--- src/rtl/lnnae_pkg.sv ---
// Shared constants and FSM state encoding for the LNN array-engine controller.
// Latency and flow control are defined by lnnae_controller; this file holds only types.
package lnnae_pkg;
  localparam int   LNNAE_N_DEFAULT = 4;
  localparam logic HORIZONTAL      = 1'b0;
  localparam logic VERTICAL        = 1'b1;

  typedef enum logic [2:0] {
    IDLE,
    COLLECT,
    LOAD,
    CALC,
    CAPTURE,
    DONE
  } state_t;
endpackage

--- src/rtl/lnnae_controller_if.sv ---
// Host/array-side signal bundle for lnnae_controller; the controller uses the slave modport.
// Rows flow in with a valid/ready pair, and the array strobes and the result flow out.
interface lnnae_controller_if
  import lnnae_pkg::*;
#(
  parameter int N = LNNAE_N_DEFAULT
);
  logic         start;
  logic [N-1:0] row_in;
  logic         row_valid;
  logic         row_ready;
  logic [7:0]   cnot_count;
  logic         loading;
  logic         enable;
  logic         shiftdirection;
  logic [N-1:0] datain;
  logic         busy;
  logic [7:0]   result;
  logic         result_valid;

  modport master (
    output start, row_in, row_valid, cnot_count,
    input  row_ready, loading, enable, shiftdirection, datain, busy, result, result_valid
  );

  modport slave (
    input  start, row_in, row_valid, cnot_count,
    output row_ready, loading, enable, shiftdirection, datain, busy, result, result_valid
  );
endinterface

--- src/rtl/lnnae_row_buffer.sv ---
// N x N row store with one write port and one combinational read port.
// Writes take effect on the clock edge; there is no flow control because the caller owns indexing.
module lnnae_row_buffer
  import lnnae_pkg::*;
#(
  parameter int N = LNNAE_N_DEFAULT
) (
  input  logic                 clock,
  input  logic                 reset,
  input  logic                 i_wr_en,
  input  logic [$clog2(N)-1:0] i_wr_idx,
  input  logic [N-1:0]         i_wr_data,
  input  logic [$clog2(N)-1:0] i_rd_idx,
  output logic [N-1:0]         o_rd_data
);
  logic [N-1:0] r_mem [N];

  always_ff @(posedge clock or posedge reset) begin
    if (reset) begin
      for (int i = 0; i < N; i++) r_mem[i] <= '0;
    end else if (i_wr_en) begin
      r_mem[i_wr_idx] <= i_wr_data;
    end
  end

  assign o_rd_data = r_mem[i_rd_idx];
endmodule

--- src/rtl/lnnae_controller.sv ---
// Sequences row collection, array load, 2(N-1)^2 compute cycles and CNOT-count capture.
// Result appears 2N+2(N-1)^2+2 cycles after start with back-to-back rows; row gaps stall COLLECT.
module lnnae_controller
  import lnnae_pkg::*;
#(
  parameter int N = LNNAE_N_DEFAULT
) (
  input logic               clock,
  input logic               reset,
  lnnae_controller_if.slave bus
);
  localparam int             IW        = $clog2(N);
  localparam int             PW        = (N > 2) ? $clog2(N - 1) : 1;
  localparam logic [IW-1:0]  LAST_ROW  = IW'(N - 1);
  localparam logic [PW-1:0]  LAST_STEP = PW'(N - 2);

  state_t        r_state;
  logic [IW-1:0] r_wr_idx;
  logic [IW-1:0] r_ld_idx;
  logic [PW-1:0] r_phase;
  logic [PW-1:0] r_pass;
  logic          r_row_ready;
  logic          r_loading;
  logic          r_enable;
  logic          r_dir;
  logic          r_busy;
  logic          r_result_valid;
  logic [N-1:0]  r_datain;
  logic [7:0]    r_result;

  logic          w_wr_en;
  logic [IW-1:0] w_rd_idx;
  logic [N-1:0]  w_rd_data;

  assign w_wr_en = (r_state == COLLECT) && r_row_ready && bus.row_valid;
  // datain is registered, so the buffer is read one slot ahead of the row currently on datain.
  assign w_rd_idx = (r_state == LOAD && r_ld_idx != LAST_ROW) ? r_ld_idx + 1'b1 : '0;

  lnnae_row_buffer #(.N(N)) u_row_buffer (
    .clock     (clock),
    .reset     (reset),
    .i_wr_en   (w_wr_en),
    .i_wr_idx  (r_wr_idx),
    .i_wr_data (bus.row_in),
    .i_rd_idx  (w_rd_idx),
    .o_rd_data (w_rd_data)
  );

  always_ff @(posedge clock or posedge reset) begin
    if (reset) begin
      r_state        <= IDLE;
      r_wr_idx       <= '0;
      r_ld_idx       <= '0;
      r_phase        <= '0;
      r_pass         <= '0;
      r_row_ready    <= 1'b0;
      r_loading      <= 1'b0;
      r_enable       <= 1'b0;
      r_dir          <= VERTICAL;
      r_busy         <= 1'b0;
      r_result_valid <= 1'b0;
      r_datain       <= '0;
      r_result       <= '0;
    end else begin
      r_result_valid <= 1'b0;
      case (r_state)
        IDLE: if (bus.start) begin
          r_state     <= COLLECT;
          r_busy      <= 1'b1;
          r_row_ready <= 1'b1;
          r_wr_idx    <= '0;
        end
        COLLECT: if (w_wr_en) begin
          if (r_wr_idx == LAST_ROW) begin
            r_state     <= LOAD;
            r_row_ready <= 1'b0;
            r_loading   <= 1'b1;
            r_datain    <= w_rd_data;
            r_ld_idx    <= '0;
          end else begin
            r_wr_idx <= r_wr_idx + 1'b1;
          end
        end
        LOAD: if (r_ld_idx == LAST_ROW) begin
          r_state   <= CALC;
          r_loading <= 1'b0;
          r_datain  <= '0;
          r_enable  <= 1'b1;
          r_dir     <= VERTICAL;
          r_phase   <= '0;
          r_pass    <= '0;
        end else begin
          r_ld_idx <= r_ld_idx + 1'b1;
          r_datain <= w_rd_data;
        end
        CALC: if (r_phase != LAST_STEP) begin
          r_phase <= r_phase + 1'b1;
        end else begin
          r_phase <= '0;
          if (r_dir == VERTICAL) begin
            r_dir <= HORIZONTAL;
          end else if (r_pass == LAST_STEP) begin
            r_state  <= CAPTURE;
            r_enable <= 1'b0;
            r_dir    <= VERTICAL;
          end else begin
            r_pass <= r_pass + 1'b1;
            r_dir  <= VERTICAL;
          end
        end
        CAPTURE: begin
          r_result       <= bus.cnot_count;
          r_result_valid <= 1'b1;
          r_state        <= DONE;
        end
        DONE: begin
          r_busy  <= 1'b0;
          r_state <= IDLE;
        end
        default: r_state <= IDLE;
      endcase
    end
  end

  assign bus.row_ready      = r_row_ready;
  assign bus.loading        = r_loading;
  assign bus.enable         = r_enable;
  assign bus.shiftdirection = r_dir;
  assign bus.datain         = r_datain;
  assign bus.busy           = r_busy;
  assign bus.result         = r_result;
  assign bus.result_valid   = r_result_valid;
endmodule

--- src/flat_wrapper.sv ---
// flat-port wrapper written by rule: the top's interface ports become plain ports
module lnnae_controller_flat import lnnae_pkg::*;
#(
  parameter int N = LNNAE_N_DEFAULT
)
  (clock, reset, bus_start, bus_row_in, bus_row_valid, bus_cnot_count, bus_row_ready, bus_loading, bus_enable, bus_shiftdirection, bus_datain, bus_busy, bus_result, bus_result_valid);
  lnnae_controller_if #(.N(N)) bus_i ();
  input logic clock;
  input logic reset;
  input wire logic [$bits(bus_i.start)-1:0] bus_start;
  input wire logic [$bits(bus_i.row_in)-1:0] bus_row_in;
  input wire logic [$bits(bus_i.row_valid)-1:0] bus_row_valid;
  input wire logic [$bits(bus_i.cnot_count)-1:0] bus_cnot_count;
  output wire logic [$bits(bus_i.row_ready)-1:0] bus_row_ready;
  output wire logic [$bits(bus_i.loading)-1:0] bus_loading;
  output wire logic [$bits(bus_i.enable)-1:0] bus_enable;
  output wire logic [$bits(bus_i.shiftdirection)-1:0] bus_shiftdirection;
  output wire logic [$bits(bus_i.datain)-1:0] bus_datain;
  output wire logic [$bits(bus_i.busy)-1:0] bus_busy;
  output wire logic [$bits(bus_i.result)-1:0] bus_result;
  output wire logic [$bits(bus_i.result_valid)-1:0] bus_result_valid;
  assign bus_i.start = bus_start;
  assign bus_i.row_in = bus_row_in;
  assign bus_i.row_valid = bus_row_valid;
  assign bus_i.cnot_count = bus_cnot_count;
  assign bus_row_ready = bus_i.row_ready;
  assign bus_loading = bus_i.loading;
  assign bus_enable = bus_i.enable;
  assign bus_shiftdirection = bus_i.shiftdirection;
  assign bus_datain = bus_i.datain;
  assign bus_busy = bus_i.busy;
  assign bus_result = bus_i.result;
  assign bus_result_valid = bus_i.result_valid;
  lnnae_controller #(.N(N)) u_core (.clock(clock), .reset(reset), .bus(bus_i));
endmodule
--- config.mk ---
export PLATFORM = ihp-sg13g2
export DESIGN_NAME = lnnae_controller_flat
export DESIGN_NICKNAME = d
export VERILOG_FILES = /design/src/rtl/lnnae_pkg.sv /design/src/rtl/lnnae_controller_if.sv /design/src/rtl/lnnae_row_buffer.sv /design/src/rtl/lnnae_controller.sv /design/src/flat_wrapper.sv
export SDC_FILE = /design/constraint.sdc
export NUM_CORES = 1
export LEC_CHECK = 0
export BUFFER_PORTS_ARGS = -buffer_cell sg13g2_buf_1
export CAP_MARGIN = 0
export CORE_MARGIN = 22
export CORE_UTILIZATION = 51
export DETAILED_ROUTE_END_ITERATION = 8
export GPL_ROUTABILITY_DRIVEN = 0
export PLACE_DENSITY = 0.78
export REMOVE_ABC_BUFFERS = 1
export SETUP_SLACK_MARGIN = 0.3
export SYNTH_ARGS = -nofsm -noshare
export SYNTH_HDL_FRONTEND = slang
export SYNTH_HIERARCHICAL = 1
export SYNTH_SLANG_ARGS = --single-unit
--- constraint.sdc ---
create_clock -name clock -period 1.75 [get_ports clock]
set_clock_uncertainty 0.2 [all_clocks]
set_input_delay 0.175 -clock clock [delete_from_list [all_inputs] [get_ports clock]]
set_output_delay 0.175 -clock clock [all_outputs]
set_load 0.005 [all_outputs]
==> results.rst, run 1 <==
.. list-table::
   :header-rows: 1

   * - Metric
     - Value
   * - Outcome
     - finished clean
   * - Layout overhead on the synthesized area
     - 18.3%
   * - Endpoint of the lowest-slack register-to-register path
     - u_core/bus.datain[1]
   * - Most used flip-flop cell after synthesis
     - dfrbpq_1
   * - Launching point of the worst reg2reg path
     - u_core/r_state[1]
   * - Violation count after the first detailed-route iteration
     - between 100 and 150
   * - Synthesized area
     - about 3900 sq um
   * - Number of violations of the max-capacitance limit
     - 0
   * - Die width
     - 131 um
   * - Worst stage delay on the critical path
     - between 0.2 and 0.25 ns
   * - Number of nets in the final layout
     - 267
   * - Fraction of layout cells with a size suffix above 1
     - 0.0913
   * - First drt pass iteration count
     - 4
   * - Most area-consuming cells after synthesis
     - dfrbpq_1, mux2_1, mux4_1
   * - Depth of the most critical reg-to-reg path
     - 7
   * - Per-cell via count in the routed design
     - between 6 and 7
   * - VDD IR max
     - 9.22 mV
   * - Post-layout total power
     - 0.00375 W
   * - Worst setup path class
     - reg -> reg
   * - Slew of the pin with the lowest slew margin
     - approximately 0.25 ns
   * - Via count of the first global-routing pass
     - ~1600
   * - Starting density of the core
     - 0.535
   * - Final count of hold timing violations
     - 0
   * - DR vias
     - approximately 1500
   * - Master cell of the clock root buffer
     - buf_4
   * - Number of max-fanout violations in the final report
     - 0
   * - Final number of max-transition violations
     - 0
   * - First-pass GRT wire length
     - between 10000 and 15000 um
   * - Clk slew on worst S/H paths
     - 0.04 ns
   * - Number of port buffers
     - 33
   * - HPWL reported at the end of detailed placement
     - 4540 um
   * - Antenna diode instance count
     - 0
   * - Overflow left after global routing
     - 0
   * - Placement Rows
     - 22
   * - Leading area contributor after synthesis
     - dfrbpq_1
   * - Drt total wl
     - approximately 6300 um
   * - Min Tclk post-route
     - roughly 1.4 ns
   * - Height of the chip
     - about 130 um
   * - Final setup violating endpoints
     - 0
   * - Seq/Total Area, Yosys
     - 0.570
   * - I/O pin count
     - 34
   * - Final setup TNS
     - 0 ns
   * - Fill cell count
     - roughly 340
   * - Detailed-route DRC error count
     - 0
   * - RSZ-0062 raised after global routing
     - false
   * - Count of cell types in the netlist
     - 31
   * - Worst-Skew Late Latency
     - 0.23 ns
   * - Most repeated cell in the gate-level netlist after synthesis
     - dfrbpq_1
   * - Antenna violations before repair
     - 0
   * - Period Utilization, post-route
     - 0.788
   * - Switching share of power
     - 0.244
   * - Total clock buffers created by CTS
     - 9
   * - Power spent charging and discharging nets
     - ~0.00092 W
   * - Maximum level of the CTS H-tree
     - 3
   * - Pin count of the biggest net entering global routing
     - 9
   * - Post-synthesis sequential element count
     - 45
   * - Warnings, synthesis
     - 5
   * - Worst-case clock buffer depth
     - 2
   * - Top fanout value on the critical path
     - 4
   * - Critical path launch point type
     - register
   * - Hold Crit Class
     - in -> async
   * - Leakage component of the power
     - 198 nW
   * - Critical path, cell by cell
     - nor2b_2 > nand2_2 > a21oi_1 > buf_4 > mux4_1 > nor2b_1 > mux2_1
   * - Inserted tap cell count
     - 0
   * - Total power density per cell area
     - 819 nW/um^2
   * - Average size of a mapped cell
     - between 20 and 25 sq um
   * - Critical path data arrival time
     - about 1.3 ns
   * - Rel. slew slack
     - 0.900
   * - Number of sinks driven by the clock tree
     - 45
   * - Combinational share of power
     - 0.311
   * - Internal power summed over all cells
     - around 0.0028 W
   * - Worst R2R Setup Slack
     - between 0.3 and 0.4 ns
   * - Clock tree from TritonCTS
     - done
   * - Final antenna-violating net count
     - 0
   * - Required time worst endpoint
     - 1.66 ns
   * - Die area
     - approximately 17000 sq um
   * - Part of the total power dissipated in the clock network
     - 0.108
   * - Share of Yosys cell area claimed by the top area cell type
     - 0.570
   * - Seq pwr share
     - 0.581
   * - Core area
     - between 7000 and 8000 sq um
   * - Most instantiated cells after synthesis
     - dfrbpq_1, mux2_1, o21ai_1, inv_1, nand2_1
   * - Achievable frequency
     - roughly 730 MHz
   * - Cell with the biggest individual delay on the critical path
     - mux4_1
   * - WL per Instance
     - between 20 and 30 um
   * - Endpoint type of the worst setup path
     - register
   * - Number of instances in the synthesized netlist
     - about 180
   * - Total GRT Usage
     - 0.0527
worst max-delay path: cells and delay by family, from the launching register on:
| family | cells | cell delay (ns) |
|---|---|---|
| AOI/OAI and AO/OA | 1 | 0.09 |
| buffers and inverters | 1 | 0.13 |
| DFF | 1 | 0.21 |
| muxes | 2 | 0.33 |
| and+or+nand+nor | 3 | 0.30 |
registers in the layout, summed over array words and instances (netlist names):
signal / cells
u_core/u_row_buffer/r_mem: 16
u_core/bus.shiftdirection: 1
u_core/bus.row_ready: 1
u_core/bus.busy: 1
u_core/bus.result_valid: 1
u_core/r_wr_idx: 2
u_core/r_phase: 2
u_core/r_pass: 2
u_core/bus.loading: 1
u_core/bus.result: 8
u_core/bus.enable: 1
u_core/r_ld_idx: 2
u_core/r_state: 3
u_core/bus.datain: 4
power groups by stage:
stage               Clock [W]  Sequential [W]  Combinational, W
floorplan                   0         0.00218          0.000757
global placement            0         0.00218           0.00106
detailed placement          0         0.00220           0.00107
CTS                  0.000421         0.00218           0.00111
global route         0.000458         0.00221           0.00129
finish               0.000405         0.00218           0.00117
stage by stage:
step           cell area (sq um)  hold WS (ns)  setup slack (ns)  utilization  instances
3_5_place_dp                4120        0.0980             0.199        0.570        219
5_1_grt                     4580        0.0310             0.294        0.634        252
6_report                    4580        0.0332             0.372        0.634        252
2_1_floorplan               3780        0.0778             0.121            -        172
4_1_cts                     4490        0.0261             0.282        0.621        244
3_3_place_gp                4120        0.0922             0.239        0.570        219
worst max path at each step:
| stage | startpoint | endpoint | slack, ns |
|---|---|---|---|
| finish | u_core/r_state[1] | u_core/bus.datain[1] | 0.37 |
| global route | u_core/r_state[2] | u_core/u_row_buffer/r_mem[12] | 0.29 |
| detailed placement | u_core/r_state[1] | u_core/bus.datain[1] | 0.20 |
| global placement | u_core/r_state[1] | u_core/bus.datain[1] | 0.24 |
| floorplan | u_core/r_state[1] | u_core/bus.datain[0] | 0.12 |
| CTS | u_core/r_state[1] | u_core/bus.datain[1] | 0.28 |
logic make-up (layout without fill, tap and decap cells):
group,count (synthesis),after routing,share of synthesized area
XOR/XNOR,1,1,0.00375
AO/OA/AOI/OAI,26,26,0.0685
flip-flops,45,45,0.570
AND/OR/NAND/NOR,55,55,0.137
buffers and inverters,16,91,0.0408
multiplexers,34,34,0.180
final cells by class:
cell class | instances | area, sq um | area share
inverters | 11 | 65.3 | 0.0143
repair buffers | 68 | 646 | 0.141
flip-flops and latches | 45 | 2210 | 0.482
clock buffers | 9 | 131 | 0.0285
clock inverters | 3 | 16.3 | 0.00357
multi-input cells | 116 | 1510 | 0.331
layer usage:
metal / track usage / wire, um / vias up
Metal1: - / - / 819
Metal3: 0.0869 / 2870 / 19
Metal5: 0 / 8 / -
Metal2: 0.129 / 3350 / 703
Metal4: 0 / 75 / 4
layout by cell type (no fill, tap or decap), drive strengths merged, types with 2 or more instances in the layout:
master	n
a21oi	6
nand3b	4
inv	14
o21ai	12
dfrbpq	45
nand2	9
nor3	5
and2	3
nand3	7
a21o	6
mux4	4
nor2b	7
mux2	30
nand4	2
dlygate4sd3	12
and3	2
buf	65
nor2	7
nand2b	5
or4	2
what timing repair did:
item,in CTS,in global routing
pin swaps,2,3
setup endpoints to repair,12,21
resized for setup,2,5
endpoints found under the hold margin,23,0
hold buffers,12,0
setup buffers,1,8
(Power assumes the default switching activity.)
==> run 2, diff against run 1 <==
==> constraint.sdc (replaced) <==
create_clock -name clock -period 1.2 [get_ports clock]
set_clock_uncertainty 0.2 [all_clocks]
set_input_delay 0.12 -clock clock [delete_from_list [all_inputs] [get_ports clock]]
set_output_delay 0.12 -clock clock [all_outputs]
set_load 0.005 [all_outputs]
==> run 2 against run 1 <==
Effect of this change: first-iteration DRC count increased by 21%; global-route usage increased by 0.66 points; final area increased by 16%; the run now ends with negative setup slack unresolved; worst setup slack got worse by 0.51 ns.
==> results.rst, run 2 (synthesis gave the netlist of run 1 again) <==
.. list-table::
   :header-rows: 1

   * - Metric
     - Value
   * - Register with the most flip-flops
     - u_core/u_row_buffer/r_mem (unchanged)
   * - RSZ-0062 raised after global routing
     - true (was false)
   * - Min Tclk post-route
     - 1.34 ns (was 1.38 ns)
   * - Utilization after layout
     - 0.736 (was 0.634)
   * - Layout overhead on the synthesized area
     - 37.5% (was 18.3%)
   * - Period Utilization, post-route
     - 1.11 (was 0.788)
   * - Commonest cells after routing, fill and taps aside
     - buf_1, dfrbpq_1, mux2_1, buf_8, buf_2 (was buf_1, dfrbpq_1, mux2_1, inv_1)
   * - Required time worst endpoint
     - 1.11 ns (was 1.66 ns)
   * - Final number of max-transition violations
     - 0 (unchanged)
   * - Master cell of the clock root buffer
     - buf_4 (unchanged)
   * - Critical path launch point type
     - register (unchanged)
   * - Achievable frequency
     - 748 MHz (was 726 MHz)
   * - Pin count of the biggest net entering global routing
     - 9 (unchanged)
   * - Height of the chip
     - 131 um (unchanged)
   * - Antenna diode instance count
     - 0 (unchanged)
   * - Most common cell after layout, fill and taps aside
     - buf_1 (unchanged)
   * - Die area
     - 17200 sq um (unchanged)
   * - Top fanout value on the critical path
     - 6 (was 4)
   * - Worst-Skew Late Latency
     - 0.23 ns (about the same)
   * - Final antenna-violating net count
     - 0 (unchanged)
   * - Maximum level of the CTS H-tree
     - 3 (unchanged)
   * - Antenna violations before repair
     - 0 (unchanged)
   * - HPWL reported at the end of detailed placement
     - 4920 um (was 4540 um)
   * - Clock tree from TritonCTS
     - done (unchanged)
   * - I/O pin count
     - 34 (unchanged)
   * - Fill cell count
     - 287 (was 335)
   * - Leakage component of the power
     - 167 nW (was 198 nW)
   * - Final count of hold timing violations
     - 0 (unchanged)
   * - Clk slew on worst S/H paths
     - 0.05 ns (was 0.04 ns)
   * - Outcome
     - finished with violations (was finished clean)
   * - Inserted tap cell count
     - 0 (unchanged)
   * - Cell with the biggest individual delay on the critical path
     - a221oi_1 (was mux4_1)
   * - Number of max-fanout violations in the final report
     - 0 (unchanged)
   * - Final design area excluding fillers
     - 5320 sq um (was 4580 sq um)
   * - Setup slack after layout
     - -0.137 ns (was 0.372 ns)
   * - Total GRT Usage
     - 0.0593 (was 0.0527)
   * - Drt total wl
     - 7480 um (was 6310 um)
   * - Per-cell via count in the routed design
     - 5.97 (was 6.13)
   * - Detailed-route DRC error count
     - 0 (unchanged)
   * - Slew of the pin with the lowest slew margin
     - 0.225 ns (was 0.251 ns)
   * - Core area
     - 7220 sq um (unchanged)
   * - First-pass GRT wire length
     - 11300 um (was 10000 um)
   * - Number of nets in the final layout
     - 319 (was 267)
   * - Rel. slew slack
     - 0.910 (was 0.900)
   * - Worst Setup Slack post-DPL
     - -0.150 ns (was 0.199 ns)
   * - Worst R2R Setup Slack
     - -0.14 ns (was 0.37 ns)
   * - Number of sinks driven by the clock tree
     - 45 (unchanged)
   * - Critical path data arrival time
     - 1.24 ns (was 1.29 ns)
   * - Violated checks
     - negative setup slack
   * - Die width
     - 131 um (unchanged)
   * - Fraction of layout cells with a size suffix above 1
     - 0.237 (was 0.0913)
   * - Total clock buffers created by CTS
     - 9 (unchanged)
   * - Hold Crit Class
     - in -> reg (was in -> async)
   * - Via count of the first global-routing pass
     - 1757 (was 1597)
   * - Critical path buffer and inverter count
     - 2 (was 1)
   * - Placed instance area
     - 4460 sq um (was 4120 sq um)
   * - Critical path, cell by cell
     - buf_8 > nand4_1 > a221oi_1 > buf_1 > and2_1 (was nor2b_2 > nand2_2 > a21oi_1 > buf_4 > mux4_1 > nor2b_1 > mux2_1)
   * - Placement Rows
     - 22 (unchanged)
   * - First drt pass iteration count
     - 4 (unchanged)
   * - Final setup TNS
     - -1.57 ns (was 0 ns)
   * - VDD IR max
     - 8.71 mV (was 9.22 mV)
   * - Worst stage delay on the critical path
     - 0.28 ns (was 0.22 ns)
   * - WL per Instance
     - 24.6 um (was 25.0 um)
   * - Overflow left after global routing
     - 0 (unchanged)
   * - Violation count after the first detailed-route iteration
     - 122 (was 101)
   * - CP top delay family
     - simple AND/OR/NAND/NOR gates (was multiplexers)
   * - DR vias
     - 1815 (was 1545)
   * - Final setup violating endpoints
     - 31 (was 0)
   * - Number of violations of the max-capacitance limit
     - 0 (unchanged)
   * - Post-route insts no fill
     - 304 (was 252)
   * - Placed cells
     - 258 (was 219)
   * - Number of port buffers
     - 33 (unchanged)
   * - Starting density of the core
     - 0.535 (unchanged)
   * - Endpoint type of the worst setup path
     - register (unchanged)
   * - Worst setup path class
     - reg -> reg (unchanged)
   * - Number of flip-flops under the largest register name
     - 16 (unchanged)
   * - Total power density per cell area
     - 1200 nW/um^2 (was 819 nW/um^2)
   * - Worst-case clock buffer depth
     - 2 (unchanged)
## run 2: cell count changes in the layout (fill, tap and decap cells not counted), sizes merged
cell / delta
buf: +52
## run 2: report_power, final
part / internal, W / switching, W
registers: 0.00293 / 0.000255
logic: 0.00158 / 0.00103
clock network: 0.000283 / 0.000318
## run 2: layout make-up
type                    count  area, sq um  share of cell area
clock buffers               9          131              0.0246
clock inverters             3         16.3             0.00307
flip-flops and latches     45         2220               0.417
repair buffers            120         1300               0.245
multi-input cells         116         1580               0.296
inverters                  11         74.4              0.0140
## run 2: through the flow
step / total power (W) / hold slack (ns)
6_report: 0.00639 / 0.0345
5_1_grt: 0.00671 / 0.0405
4_1_cts: 0.00588 / 0.0202
3_5_place_dp: 0.00505 / 0.0967
3_3_place_gp: 0.00501 / 0.103
2_1_floorplan: 0.00429 / 0.0492
## run 2: what timing repair did
item / CTS / global route
setup buffers: 10 / 12
setup endpoints to repair: 47 / 48
hold buffers: 12 / 0
endpoints found under the hold margin: 24 / 0
pin swaps: 13 / 16
resized for setup: 25 / 36
## run 2: worst reg2reg max path: stages, from the launching register on
cell and delay (ns):
dfrbpq_2 0.23, buf_8 0.09, nand4_1 0.20, a221oi_1 0.28, buf_1 0.13, and2_1 0.09
## run 2: worst paths after layout
kind | start | endpoint | cells after the start
worst max-delay path | u_core/r_state[0] | u_core/r_state[2] | 5
min in group asynchronous | reset | u_core/u_row_buffer/r_mem[14] | 2
worst min register to register | u_core/bus.loading | u_core/bus.loading | 2
max in group asynchronous | reset | u_core/bus.result[7] | 3
worst min-delay path | bus_start | u_core/r_wr_idx[1] | 5
worst max register to register | u_core/r_state[0] | u_core/r_state[2] | 5
## run 2: per-layer routing
metal	global-route usage	wire length [um]
Metal2	0.152	3810
Metal3	0.0924	3270
Metal4	0	406
Metal5	0	0
